**config.mk**
```make
export PLATFORM = asap7
export DESIGN_NAME = vga_sync_ctrl
export DESIGN_NICKNAME = d
export VERILOG_FILES = /design/src/rtl/vga_sync_ctrl.sv
export SDC_FILE = /design/constraint.sdc
export NUM_CORES = 1
export LEC_CHECK = 0
export BUFFER_PORTS_ARGS = -buffer_cell BUFx2_ASAP7_75t_R
export CORE_ASPECT_RATIO = 1.2
export CORE_MARGIN = 1.2
export CORE_UTILIZATION = 36
export CORNER = BC
export CTS_BUF_LIST = BUFx4_ASAP7_75t_R BUFx8_ASAP7_75t_R BUFx16f_ASAP7_75t_R
export DETAILED_ROUTE_END_ITERATION = 6
export GPL_TIMING_DRIVEN = 0
export SLEW_MARGIN = 5
export SYNTH_ARGS = -nofsm -noshare
export SYNTH_HDL_FRONTEND = slang
export SYNTH_SLANG_ARGS = --single-unit
export TNS_END_PERCENT = 1
```
**constraint.sdc**
```tcl
# times in ps, capacitances in fF
create_clock -name clk -period 770 [get_ports clk]
set_clock_uncertainty 20 [all_clocks]
set_input_delay 115.5 -clock clk [delete_from_list [all_inputs] [get_ports clk]]
set_output_delay 115.5 -clock clk [all_outputs]
set_load 0.5 [all_outputs]
```
**src/rtl/vga_sync_ctrl.sv**
```systemverilog
// VGA scan-counter and sync generator for the pong display, stepped by the 25 MHz pixel enable.
// Define VGA_FRAME_TICK_EN to build the frame-wrap strobe; otherwise frame_tick is tied low.
module vga_sync_ctrl #(
    parameter int H_ACTIVE = 640,
    parameter int H_FP     = 16,
    parameter int H_SYNC   = 96,
    parameter int H_BP     = 48,
    parameter int V_ACTIVE = 480,
    parameter int V_FP     = 10,
    parameter int V_SYNC   = 2,
    parameter int V_BP     = 33
) (
    input  logic       clk,
    input  logic       rst,
    input  logic       pix_en,
    output logic [9:0] hcount,
    output logic [9:0] vcount,
    output logic       hsync,
    output logic       vsync,
    output logic       video_on,
    output logic       line_tick,
    output logic       frame_tick
);

    localparam int H_TOTAL = H_ACTIVE + H_FP + H_SYNC + H_BP;
    localparam int V_TOTAL = V_ACTIVE + V_FP + V_SYNC + V_BP;

    localparam logic [9:0] H_LAST  = 10'(H_TOTAL - 1);
    localparam logic [9:0] H_FP_AT = 10'(H_ACTIVE);
    localparam logic [9:0] H_SY_AT = 10'(H_ACTIVE + H_FP);
    localparam logic [9:0] H_BP_AT = 10'(H_ACTIVE + H_FP + H_SYNC);

    localparam logic [9:0] V_LAST  = 10'(V_TOTAL - 1);
    localparam logic [9:0] V_FP_AT = 10'(V_ACTIVE);
    localparam logic [9:0] V_SY_AT = 10'(V_ACTIVE + V_FP);
    localparam logic [9:0] V_BP_AT = 10'(V_ACTIVE + V_FP + V_SYNC);

    typedef enum logic [1:0] {
        PH_ACTIVE,
        PH_FP,
        PH_SYNC,
        PH_BP
    } phase_e;

    logic [9:0] h_q, h_d;
    logic [9:0] v_q, v_d;
    phase_e     hst_q, hst_d;
    phase_e     vst_q, vst_d;
    logic       hsync_q, hsync_d;
    logic       vsync_q, vsync_d;
    logic       von_q, von_d;
    logic       line_q, line_d;
    logic       h_wrap;

    // Scan counters
    always_comb begin
        h_d    = h_q;
        v_d    = v_q;
        h_wrap = 1'b0;
        if (pix_en) begin
            if (h_q == H_LAST) begin
                h_d    = '0;
                h_wrap = 1'b1;
                v_d    = (v_q == V_LAST) ? '0 : v_q + 10'd1;
            end else begin
                h_d = h_q + 10'd1;
            end
        end
    end

    // Phase FSMs step on the next-state count so decodes line up with it
    always_comb begin
        hst_d = hst_q;
        if (pix_en) begin
            unique case (hst_q)
                PH_ACTIVE: if (h_d == H_FP_AT) hst_d = PH_FP;
                PH_FP:     if (h_d == H_SY_AT) hst_d = PH_SYNC;
                PH_SYNC:   if (h_d == H_BP_AT) hst_d = PH_BP;
                PH_BP:     if (h_d == '0)      hst_d = PH_ACTIVE;
                default:   hst_d = PH_ACTIVE;
            endcase
        end
    end

    always_comb begin
        vst_d = vst_q;
        if (h_wrap) begin
            unique case (vst_q)
                PH_ACTIVE: if (v_d == V_FP_AT) vst_d = PH_FP;
                PH_FP:     if (v_d == V_SY_AT) vst_d = PH_SYNC;
                PH_SYNC:   if (v_d == V_BP_AT) vst_d = PH_BP;
                PH_BP:     if (v_d == '0)      vst_d = PH_ACTIVE;
                default:   vst_d = PH_ACTIVE;
            endcase
        end
    end

    always_comb begin
        hsync_d = (hst_d != PH_SYNC);
        vsync_d = (vst_d != PH_SYNC);
        von_d   = (hst_d == PH_ACTIVE) && (vst_d == PH_ACTIVE);
        line_d  = h_wrap;
    end

    always_ff @(posedge clk) begin
        if (!rst) begin
            h_q     <= '0;
            v_q     <= '0;
            hst_q   <= PH_ACTIVE;
            vst_q   <= PH_ACTIVE;
            hsync_q <= 1'b1;
            vsync_q <= 1'b1;
            von_q   <= 1'b1;
            line_q  <= 1'b0;
        end else begin
            h_q     <= h_d;
            v_q     <= v_d;
            hst_q   <= hst_d;
            vst_q   <= vst_d;
            hsync_q <= hsync_d;
            vsync_q <= vsync_d;
            von_q   <= von_d;
            line_q  <= line_d;
        end
    end

`ifdef VGA_FRAME_TICK_EN
    logic frame_q, frame_d;

    assign frame_d = h_wrap && (v_q == V_LAST);

    always_ff @(posedge clk) begin
        if (!rst) begin
            frame_q <= 1'b0;
        end else begin
            frame_q <= frame_d;
        end
    end

    assign frame_tick = frame_q;
`else
    assign frame_tick = 1'b0;
`endif

    assign hcount    = h_q;
    assign vcount    = v_q;
    assign hsync     = hsync_q;
    assign vsync     = vsync_q;
    assign video_on  = von_q;
    assign line_tick = line_q;

endmodule

```
==> results of run 1 <==
-- through the flow --
step,power [mW],worst slack [ps],utilization [%],hold WS [ps]
floorplan,0.0639,409,-,28.6
global placement,0.0652,394,42.2,29.8
detailed placement,0.0652,393,42.2,30.7
CTS,0.0922,444,42.7,31.4
global route,0.0937,433,42.7,33.0
finish,0.0919,443,42.7,31.1
-- sequential cells by signal (all words and copies together), names as in the netlist --
signal     cells
hcount        10
hst_q          2
hsync          1
line_tick      1
vcount        10
video_on       1
vst_q          2
vsync          1
-- final timing paths --
check / startpoint / end / slack (ps) / depth (start not counted)
max reg2reg: hcount[5] / hsync / 466 / 9
min: vcount[9] / vcount[9] / 31 / 2
max: pix_en / video_on / 443 / 10
min reg2reg: vcount[9] / vcount[9] / 31 / 2
-- synthesized netlist by cell type, types with 6 or more instances --
cell | number | area share [%]
AND2x2 | 12 | 3.8
AND3x1 | 16 | 5.0
AND4x1 | 8 | 2.9
BUFx2 | 8 | 2.1
DFFHQNx1 | 28 | 29
INVx1 | 29 | 4.6
NAND2x1 | 12 | 3.8
NOR2x1 | 18 | 5.7
OA211x2 | 6 | 2.5
OA21x2 | 8 | 2.9
OR2x2 | 6 | 1.9
OR3x1 | 10 | 3.1
OR5x1 | 8 | 3.4
XNOR2x2 | 8 | 4.6
-- cells by family after synthesis --
kind of cell           count (synthesis)  synth area share, %
AND/OR/NAND/NOR                      106                 36.8
buffers and inverters                 46                 10.1
AO/OA/AOI/OAI                         39                 19.1
flip-flops                            28                 29.3
XOR/XNOR                               8                 4.61
other                                  1                0.157
-- power by group --
| part | internal, mW | total (mW) | leakage (nW) | switching (mW) |
|---|---|---|---|---|
| registers | 0.0555 | 0.0564 | 4.49 | 0.000838 |
| logic | 0.00290 | 0.00658 | 16.3 | 0.00366 |
| clock network | 0.0102 | 0.0289 | 0.277 | 0.0187 |
| total | 0.0686 | 0.0919 | 21.1 | 0.0232 |
-- cell usage in the layout (no fill, tap or decap), types with 3 or more instances in the layout --
cell       n
BUFx2     32
INVx1     29
DFFHQNx1  28
NOR2x1    18
AND3x1    16
AND2x2    12
NAND2x1   12
OR3x1     10
AND4x1     8
OR5x1      8
XNOR2x2    8
OA21x2     8
OR2x2      6
OA211x2    6
AND5x1     5
OR4x1      5
AO31x2     4
OAI21x1    4
AO21x1     4
BUFx6f     3
OR3x2      3
BUFx4      3
-- layer usage --
layer  vias to the layer above  GRT usage [%]  part of all wire [%]
M5                           0           1.39                   2.8
M2                        1148           11.5                    40
M1                         853              -                     -
M4                          19           1.05                   4.8
M6                           0              0                     0
M7                           -              0                     0
M3                          72           12.1                    53
-- critical path, cell delays in order --
cell      delay, ps
BUFx3            17
INVx5             9
OR4x1            33
BUFx4f           22
OR5x1            34
OAI22x1          14
AND5x2           33
AOI211x1         16
AOI211x1         24
AO31x2           21
-- final cells by class --
class                   instances  area, um^2  share of cell area, %
multi-input cells             153        16.8                   52.6
flip-flops and latches         28        8.16                   25.5
well taps                      70        2.04                   6.38
repair buffers                 24        1.75                   5.46
inverters                      32        1.49                   4.64
plain buffers                  14        1.31                   4.10
clock buffers                   3       0.306                  0.956
clock inverters                 1      0.0729                  0.228
tie cells                       1      0.0437                  0.137
==> impl_metrics.csv, run 1 <==
group,metric,value,unit
synthesis,ys_seq_area_share,29.3,%
synthesis,synth_nets,231,
layout,drive_above_1_share,38.7,%
clocking,cts_resized,0,
floorplan,ios,28,
outcome,status,"complete, no violations",
placement,portBuffers,24,
critical_path,end_kind,"flop",
synthesis,async_flop_share,0,%
sta,max_freq,3060,MHz
critical_path,worstSetupStartpointType,"input port",
routing,vias_per_cell,6.42,
synthesis,avgSynthCellArea,0.122,um^2
routing,num_vias,2092,
routing,drc_errors,0,
clocking,cts_buffer_depth,2,
layout,final_area,32.0,um^2
synthesis,yosys_warnings,1,
placement,placed_cells,322,
power,p_leak,21.1,nW
routing,ant_nets,0,
routing,m3_length,298,um
power,powerDensity,2870,mW/mm^2
critical_path,critPathRequiredTime,785,ps
sta,worstMarginPinSlew,88.2,ps
floorplan,dieWidth,10.4,um
clocking,clk_pin_slew,23,ps
clocking,cts-root-buf,"BUFx4",
synthesis,synthCells,228,
global_routing,grt_first_pass_wirelength,912,um
synthesis,ys.flop_type,"DFFHQNx1",
power,peakVddDrop,0.000986,V
clocking,cts_setup_buffers,0,
layout,antenna-diode-count,0,
floorplan,coreArea,75.0,um^2
synthesis,ys_ff_latch,28,
floorplan,dieHeight,12.0,um
clocking,h-tree-depth,1,
layout,nets,260,
sta,post-route-period-util,42.5,%
placement,placed_area,31.6,um^2
placement,place.gp.congestion,0.541,
layout,fin_cells,326,
sta,finalCriticalPeriod,327,ps
clocking,cts_sinks,28,
worst_hold_path,hold_class,"flop to flop",
floorplan,rows,35,
global_routing,grt_pass1_vias,1994,
sta,rsz0062_at_grt,"no",
sta,hold_violations,0,
global_routing,grt_use_total,5.43,%
sta,max_slew_margin,72.4,%
run,max-cap-violations,0,
routing,drt-initial-drc-count,43,
clocking,cts_made_buffers,3,
routing,firstDrtPassIters,3,
routing,m2_length,225,um
floorplan,dieArea,125,um^2
critical_path,crit_type,"input port to flop",
routing,wl_m4,27,um
floorplan,start_util,37.1,%
routing,finalWirelength,567,um
synthesis,ys_types,37,
critical_path,crit_arrival,342,ps
placement,hpwl,430,um
clocking,clk_latency,43,ps
clocking,postCtsHoldBufs,0,
synthesis,syn_area,27.8,um^2
layout,n_fill_cell,422,
sta,final_max_slew_viol_count,0,
global_routing,grt_max_degree,17,
routing,wl_per_cell,1.74,um
layout,syn2layout_area_growth,15.0,%
sta,fin_setup_tns,0,ps
global_routing,grt_overflow,0,
sta,setup_viol,0,
critical_path,crit_fanout,10,
clocking,cts_tree,"built",
Power figures use the tool's default switching activity.
==> run 2, diff against run 1 <==
--- a/config.mk
+++ b/config.mk
@@ -5,6 +5,7 @@
 export SDC_FILE = /design/constraint.sdc
 export NUM_CORES = 1
 export LEC_CHECK = 0
+export ABC_AREA = 1
 export BUFFER_PORTS_ARGS = -buffer_cell BUFx2_ASAP7_75t_R
 export CORE_ASPECT_RATIO = 1.2
 export CORE_MARGIN = 1.2
==> constraint.sdc (replaced) <==
# times in ps, capacitances in fF
create_clock -name clk -period 330 [get_ports clk]
set_clock_uncertainty 20 [all_clocks]
set_input_delay 49.5 -clock clk [delete_from_list [all_inputs] [get_ports clk]]
set_output_delay 49.5 -clock clk [all_outputs]
set_load 0.5 [all_outputs]
==> run 2 against run 1 <==
Net effect:
- clock power rose to 2.6 times the previous value
- synthesized cell count grew 16%
- sequential power grew 130%
- global-route usage down 0.59 points
- die area is 14% higher
- hold slack got worse by 25 ps
- flip-flop and latch count unchanged
- area after synthesis rose by 18%
- total power rose to 2.6 times the previous value
- cell count is 13% higher
- utilization fell by 0.66 points
- non-clock buffer count fell by 3
==> impl_metrics.csv, run 2 <==
group,metric,value,unit
outcome,status,"complete, no violations",
synthesis,synthCells,265,
floorplan,rows,38,
run,max-cap-violations,0,
synthesis,post_synth_fa_ha_maj_area_fraction,0,%
routing,wl_per_cell,1.43,um
placement,placed_cells,366,
synthesis,ys_seq_area_share,24.9,%
synthesis,synthTopCellsByArea,"DFFHQNx1 (25%), NOR2x1 (12%), NAND2x1 (7.5%)",
sta,rsz0062_at_grt,"no",
power,p_leak,24.0,nW
sta,post-route-period-util,86.9,%
floorplan,dieWidth,11.1,um
sta,fin_ws,43.3,ps
global_routing,grt_overflow,0,
sta,finalCriticalPeriod,287,ps
clocking,postCtsHoldBufs,0,
clocking,cts_resized,0,
global_routing,grt_max_degree,16,
floorplan,coreArea,88.6,um^2
layout,drive_above_1_share,33.3,%
synthesis,ys.flop_type,"DFFHQNx1",
layout,nets,298,
layout,mostFrequentLayoutCells,"NOR2x1 (44), INVx1 (35), BUFx2 (29)",
sta,fin_setup_tns,0,ps
clocking,cts_buffer_depth,2,
sta,final_max_slew_viol_count,0,
placement,hpwl,457,um
synthesis,avgSynthCellArea,0.124,um^2
critical_path,end_kind,"flop",
layout,final_common_cell,"NOR2x1",
routing,drc_errors,0,
power,powerDensity,6530,mW/mm^2
sta,hold_violations,0,
synthesis,synth_xor_xnor_area_share,3.43,%
critical_path,worstSetupStartpointType,"flop",
synthesis,synth_comb_area_leader,"simple AND/OR/NAND/NOR gates",
clocking,cts_setup_buffers,0,
critical_path,crit_top_cell,"NOR2x2",
layout,syn2layout_area_growth,13.8,%
layout,antenna-diode-count,0,
placement,place_ws,35.8,ps
routing,ant_nets,0,
layout,final_area,37.3,um^2
routing,finalWirelength,529,um
critical_path,path_buf_inv,2,
global_routing,grt_pass1_vias,2019,
critical_path,critPathRequiredTime,344,ps
synthesis,synth_compound_area_share,13.2,%
floorplan,start_util,36.9,%
clocking,clk_pin_slew,23,ps
floorplan,dieHeight,12.8,um
critical_path,slowest_delay,56,ps
layout,fin_cells,370,
routing,drt-initial-drc-count,33,
synthesis,async_flop_share,0,%
floorplan,ios,28,
synthesis,yosys.area.top_type,"DFFHQNx1",
critical_path,cp_top_family,"simple AND/OR/NAND/NOR gates",
placement,placed_area,36.8,um^2
synthesis,yosys_warnings,1,
critical_path,crit_arrival,300,ps
sta,holdWs,6.55,ps
clocking,cts_tree,"built",
routing,num_vias,2020,
sta,max_slew_margin,83.9,%
sta,setup_viol,0,
synthesis,ys_ff_latch,28,
synthesis,synth_nets,268,
clocking,cts_made_buffers,3,
placement,place.gp.congestion,0.566,
routing,firstDrtPassIters,4,
synthesis,syn_area,32.7,um^2
clocking,cts-root-buf,"BUFx4",
global_routing,grt_first_pass_wirelength,901,um
floorplan,dieArea,143,um^2
critical_path,slowest_stage,"DFFHQNx1",
power,peakVddDrop,0.00200,V
critical_path,crit_type,"flop to flop",
synthesis,synth-simple-area-share,47.8,%
clocking,cts_sinks,28,
placement,portBuffers,25,
clocking,h-tree-depth,1,
synthesis,yosysMostFrequentCell,"NOR2x1",
synthesis,yosysTopAreaCellShare,24.9,%
synthesis,synth_commonest_cells,"NOR2x1 (44), INVx1 (35), DFFHQNx1 (28), NAND2x1 (28), OAI21x1 (17)",
global_routing,grt_use_total,4.85,%
clocking,clk_latency,42,ps
critical_path,path_cells,"NAND2x2 > INVx1 > NAND3x2 > NOR2x2 > BUFx12f > NAND3x1 > AO21x1 > NOR2x2 > NAND2x1 > NOR2x1 > AOI22x1 > AOI21x1 > OAI21x1",
critical_path,crit_fanout,10,
sta,worstMarginPinSlew,51.4,ps
sta,max_freq,3490,MHz
synthesis,ys_types,34,
routing,vias_per_cell,5.46,
layout,n_fill_cell,486,
worst_hold_path,hold_class,"input port to flop",
## run 2: cell types whose count changed in the layout (fill, tap and decap cells not counted), sizes merged, moves of 7 or more
cell   before  now
AND4        8    0
AOI21       1   12
AND3       16    5
OR3        13    0
NAND2      12   39
INV        33   43
OAI21       4   17
NAND3       0   15
OR5         8    0
NOR2       18   53
XNOR2       8    1
## run 2: cell families (layout without fill, tap and decap cells)
logic type / after synthesis / count (layout)
AND/OR/NAND/NOR: 138 / 138
buffers and inverters: 53 / 82
AO/OA/AOI/OAI: 38 / 38
flip-flops: 28 / 28
XOR/XNOR: 7 / 7
other: 1 / 1
## run 2: through the flow
stage | power, mW | util, %
2_1_floorplan | 0.168 | -
3_3_place_gp | 0.173 | 41.5
3_5_place_dp | 0.173 | 41.5
4_1_cts | 0.246 | 42.0
5_1_grt | 0.251 | 42.0
6_report | 0.243 | 42.0
## run 2: layer usage
metal,vias to the layer above,share of wire [%],track usage (%),routed length (um)
M4,18,4.3,0.844,23
M2,1074,40,10.5,212
M7,-,0,0,0
M3,64,53,10.5,278
M6,0,0,0,0
M1,864,-,-,-
M5,0,2.6,1.51,14
## run 2: layout make-up
class / count / area (um^2) / area share [%]
multi-input combinational: 183 / 21.1 / 56.6
buffer: 10 / 1.31 / 3.52
inverter: 43 / 2.11 / 5.68
sequential: 28 / 8.16 / 21.9
timing repair buffer: 25 / 1.82 / 4.89
clock buffer: 4 / 0.481 / 1.29
tie: 1 / 0.0437 / 0.117
tap: 76 / 2.22 / 5.95
## run 2: final timing paths
path	end	from	cells after the start	slack, ps
max reg2reg	video_on	hcount[6]	13	43
max	video_on	hcount[6]	13	43
min	vst_q[1]	rst	2	7
min reg2reg	vcount[9]	vcount[9]	3	30
## run 2: report_power, final
group / switching (mW) / internal (mW) / leakage [nW] / total [mW]
Clock: 0.0401 / 0.0357 / 0.381 / 0.0758
Combinational: 0.0210 / 0.0152 / 19.2 / 0.0362
Sequential: 0.00130 / 0.130 / 4.50 / 0.131
Total: 0.0624 / 0.181 / 24.0 / 0.243
==> run 3, diff against run 2 <==
--- a/config.mk
+++ b/config.mk
@@ -11,7 +11,7 @@
 export CORE_MARGIN = 1.2
 export CORE_UTILIZATION = 36
 export CORNER = BC
-export CTS_BUF_LIST = BUFx4_ASAP7_75t_R BUFx8_ASAP7_75t_R BUFx16f_ASAP7_75t_R
+export CTS_BUF_LIST = BUFx16f_ASAP7_75t_R
 export DETAILED_ROUTE_END_ITERATION = 6
 export GPL_TIMING_DRIVEN = 0
 export SLEW_MARGIN = 5
==> constraint.sdc (replaced) <==
# times in ps, capacitances in fF
create_clock -name clk -period 330 [get_ports clk]
set_clock_uncertainty 20 [all_clocks]
set_input_delay 33 -clock clk [delete_from_list [all_inputs] [get_ports clk]]
set_output_delay 33 -clock clk [all_outputs]
set_load 0.5 [all_outputs]
==> run 3 against run 2 <==
Net effect:
- critical path depth unchanged
- cell count unchanged
- flip-flop and latch count unchanged
- sequential share of layout area down 0.31 points
- maximum frequency up 0.20%
- combinational power about the same
- cell area up 1.4%
==> impl_metrics.csv, run 3 (synthesis gave the netlist of run 2 again) <==
group,metric,value,unit
power,peakVddDrop,0.00335,V
critical_path,end_kind,"flop",
clocking,clk_pin_slew,11,ps
run,max-cap-violations,0,
clocking,clk_latency,30,ps
global_routing,grt_pass1_vias,2034,
sta,max_freq,3500,MHz
placement,hpwl,457,um
global_routing,grt_overflow,0,
sta,finalCriticalPeriod,286,ps
placement,place.gp.congestion,0.566,
layout,regArea,8.16,um^2
routing,ant_nets,0,
sta,final_max_slew_viol_count,0,
worst_hold_path,whs_endpoint,"vst_q[1]",
outcome,status,"complete, no violations",
layout,nets,298,
placement,portBuffers,25,
layout,n_fill_cell,482,
layout,fin_util,42.6,%
critical_path,critPathRequiredTime,335,ps
worst_hold_path,min-delay-start,"rst",
worst_hold_path,hold_depth,2,
routing,finalWirelength,530,um
floorplan,dieWidth,11.1,um
clocking,cts_setup_buffers,0,
global_routing,grt_first_pass_wirelength,904,um
clocking,h-tree-depth,1,
critical_path,crit_type,"flop to flop",
clocking,cts-root-buf,"BUFx16f",
routing,drc_errors,0,
layout,mostFrequentLayoutCells,"NOR2x1 (44), INVx1 (35), BUFx2 (29)",
routing,num_vias,2015,
sta,setup_viol,0,
sta,hold_violations,0,
critical_path,crit_fanout,10,
layout,final_common_cell,"NOR2x1",
clocking,cts_sinks,28,
routing,vias_per_cell,5.45,
floorplan,dieArea,143,um^2
layout,drive_above_1_share,33.3,%
layout,multi_input_area,21.1,um^2
clocking,cts_resized,0,
clocking,cts_tree,"built",
clocking,cts_buffer_depth,2,
sta,worstMarginPinSlew,51.3,ps
critical_path,r2r-end,"vst_q[0]",
sta,max_slew_margin,84.0,%
floorplan,start_util,36.9,%
critical_path,r2r_start,"hcount[6]",
global_routing,grt_use_total,4.87,%
sta,post-route-period-util,86.7,%
sta,rsz0062_at_grt,"no",
critical_path,crit_arrival,291,ps
layout,antenna-diode-count,0,
power,p_leak,24.7,nW
routing,firstDrtPassIters,3,
critical_path,r2r_slack,44,ps
power,powerDensity,7970,mW/mm^2
critical_path,reg2regPathDepth,13,
global_routing,grt_max_degree,16,
sta,fin_setup_tns,0,ps
routing,drt-initial-drc-count,28,
floorplan,dieHeight,12.8,um
routing,wl_per_cell,1.43,um
floorplan,ios,28,
layout,syn2layout_area_growth,15.5,%
critical_path,worstSetupStartpointType,"flop",
clocking,postCtsHoldBufs,0,
clocking,cts_made_buffers,3,
floorplan,coreArea,88.6,um^2
floorplan,rows,38,
worst_hold_path,hold_class,"input port to flop",
run 3: area by class of cell:
cell class / count / area share (%)
Tie cell: 1 / 0.116
Tap cell: 76 / 5.86
Clock buffer: 3 / 2.55
Sequential cell: 28 / 21.6
Buffer: 10 / 3.47
Clock inverter: 1 / 0.154
Timing Repair Buffer: 25 / 4.82
Multi-Input combinational cell: 183 / 55.8
Inverter: 43 / 5.59
run 3: metrics by stage:
stage               hold slack [ps]  total power, mW  instances  area [um^2]  setup slack (ps)
floorplan                      20.8            0.168        265         32.7              57.2
global placement               29.7            0.173        366         36.8              39.0
detailed placement             30.1            0.173        366         36.8              38.5
CTS                            4.23            0.305        370         37.8              43.7
global route                   4.33            0.309        370         37.8              30.9
finish                         4.69            0.301        370         37.8              43.9
run 3: how the worst max path moves through the flow:
stage                   start       end  slack (ps)
floorplan           hcount[6]     vsync          57
global placement    hcount[6]     vsync          39
detailed placement  hcount[6]     vsync          39
CTS                 hcount[6]     vsync          44
global route        hcount[6]  video_on          31
finish              hcount[6]  vst_q[0]          44
run 3: per-layer routing:
layer	GRT usage, %	vias to the layer above	wire length [um]
M1	-	864	-
M2	10.3	1071	213
M3	10.5	63	276
M4	0.872	17	23
M5	1.83	0	16
M6	0	0	0
M7	0	-	0
run 3: where the power goes:
group	leakage [nW]	switching (mW)	total, mW	internal [mW]
sequential	4.50	0.00131	0.133	0.131
combinational	19.2	0.0209	0.0362	0.0152
clock	1.01	0.0481	0.132	0.0842
total	24.7	0.0703	0.301	0.231
run 3: critical path, cell delays in order (launching register included):
cell	delay [ps]
DFFHQNx1	53
NAND2x2	18
INVx1	15
NAND3x2	17
NOR2x2	18
BUFx12f	20
NAND3x1	10
AO21x1	25
NOR2x2	13
NAND2x1	12
NOR2x1	9
AOI22x1	13
AOI21x1	16
AND2x4	19
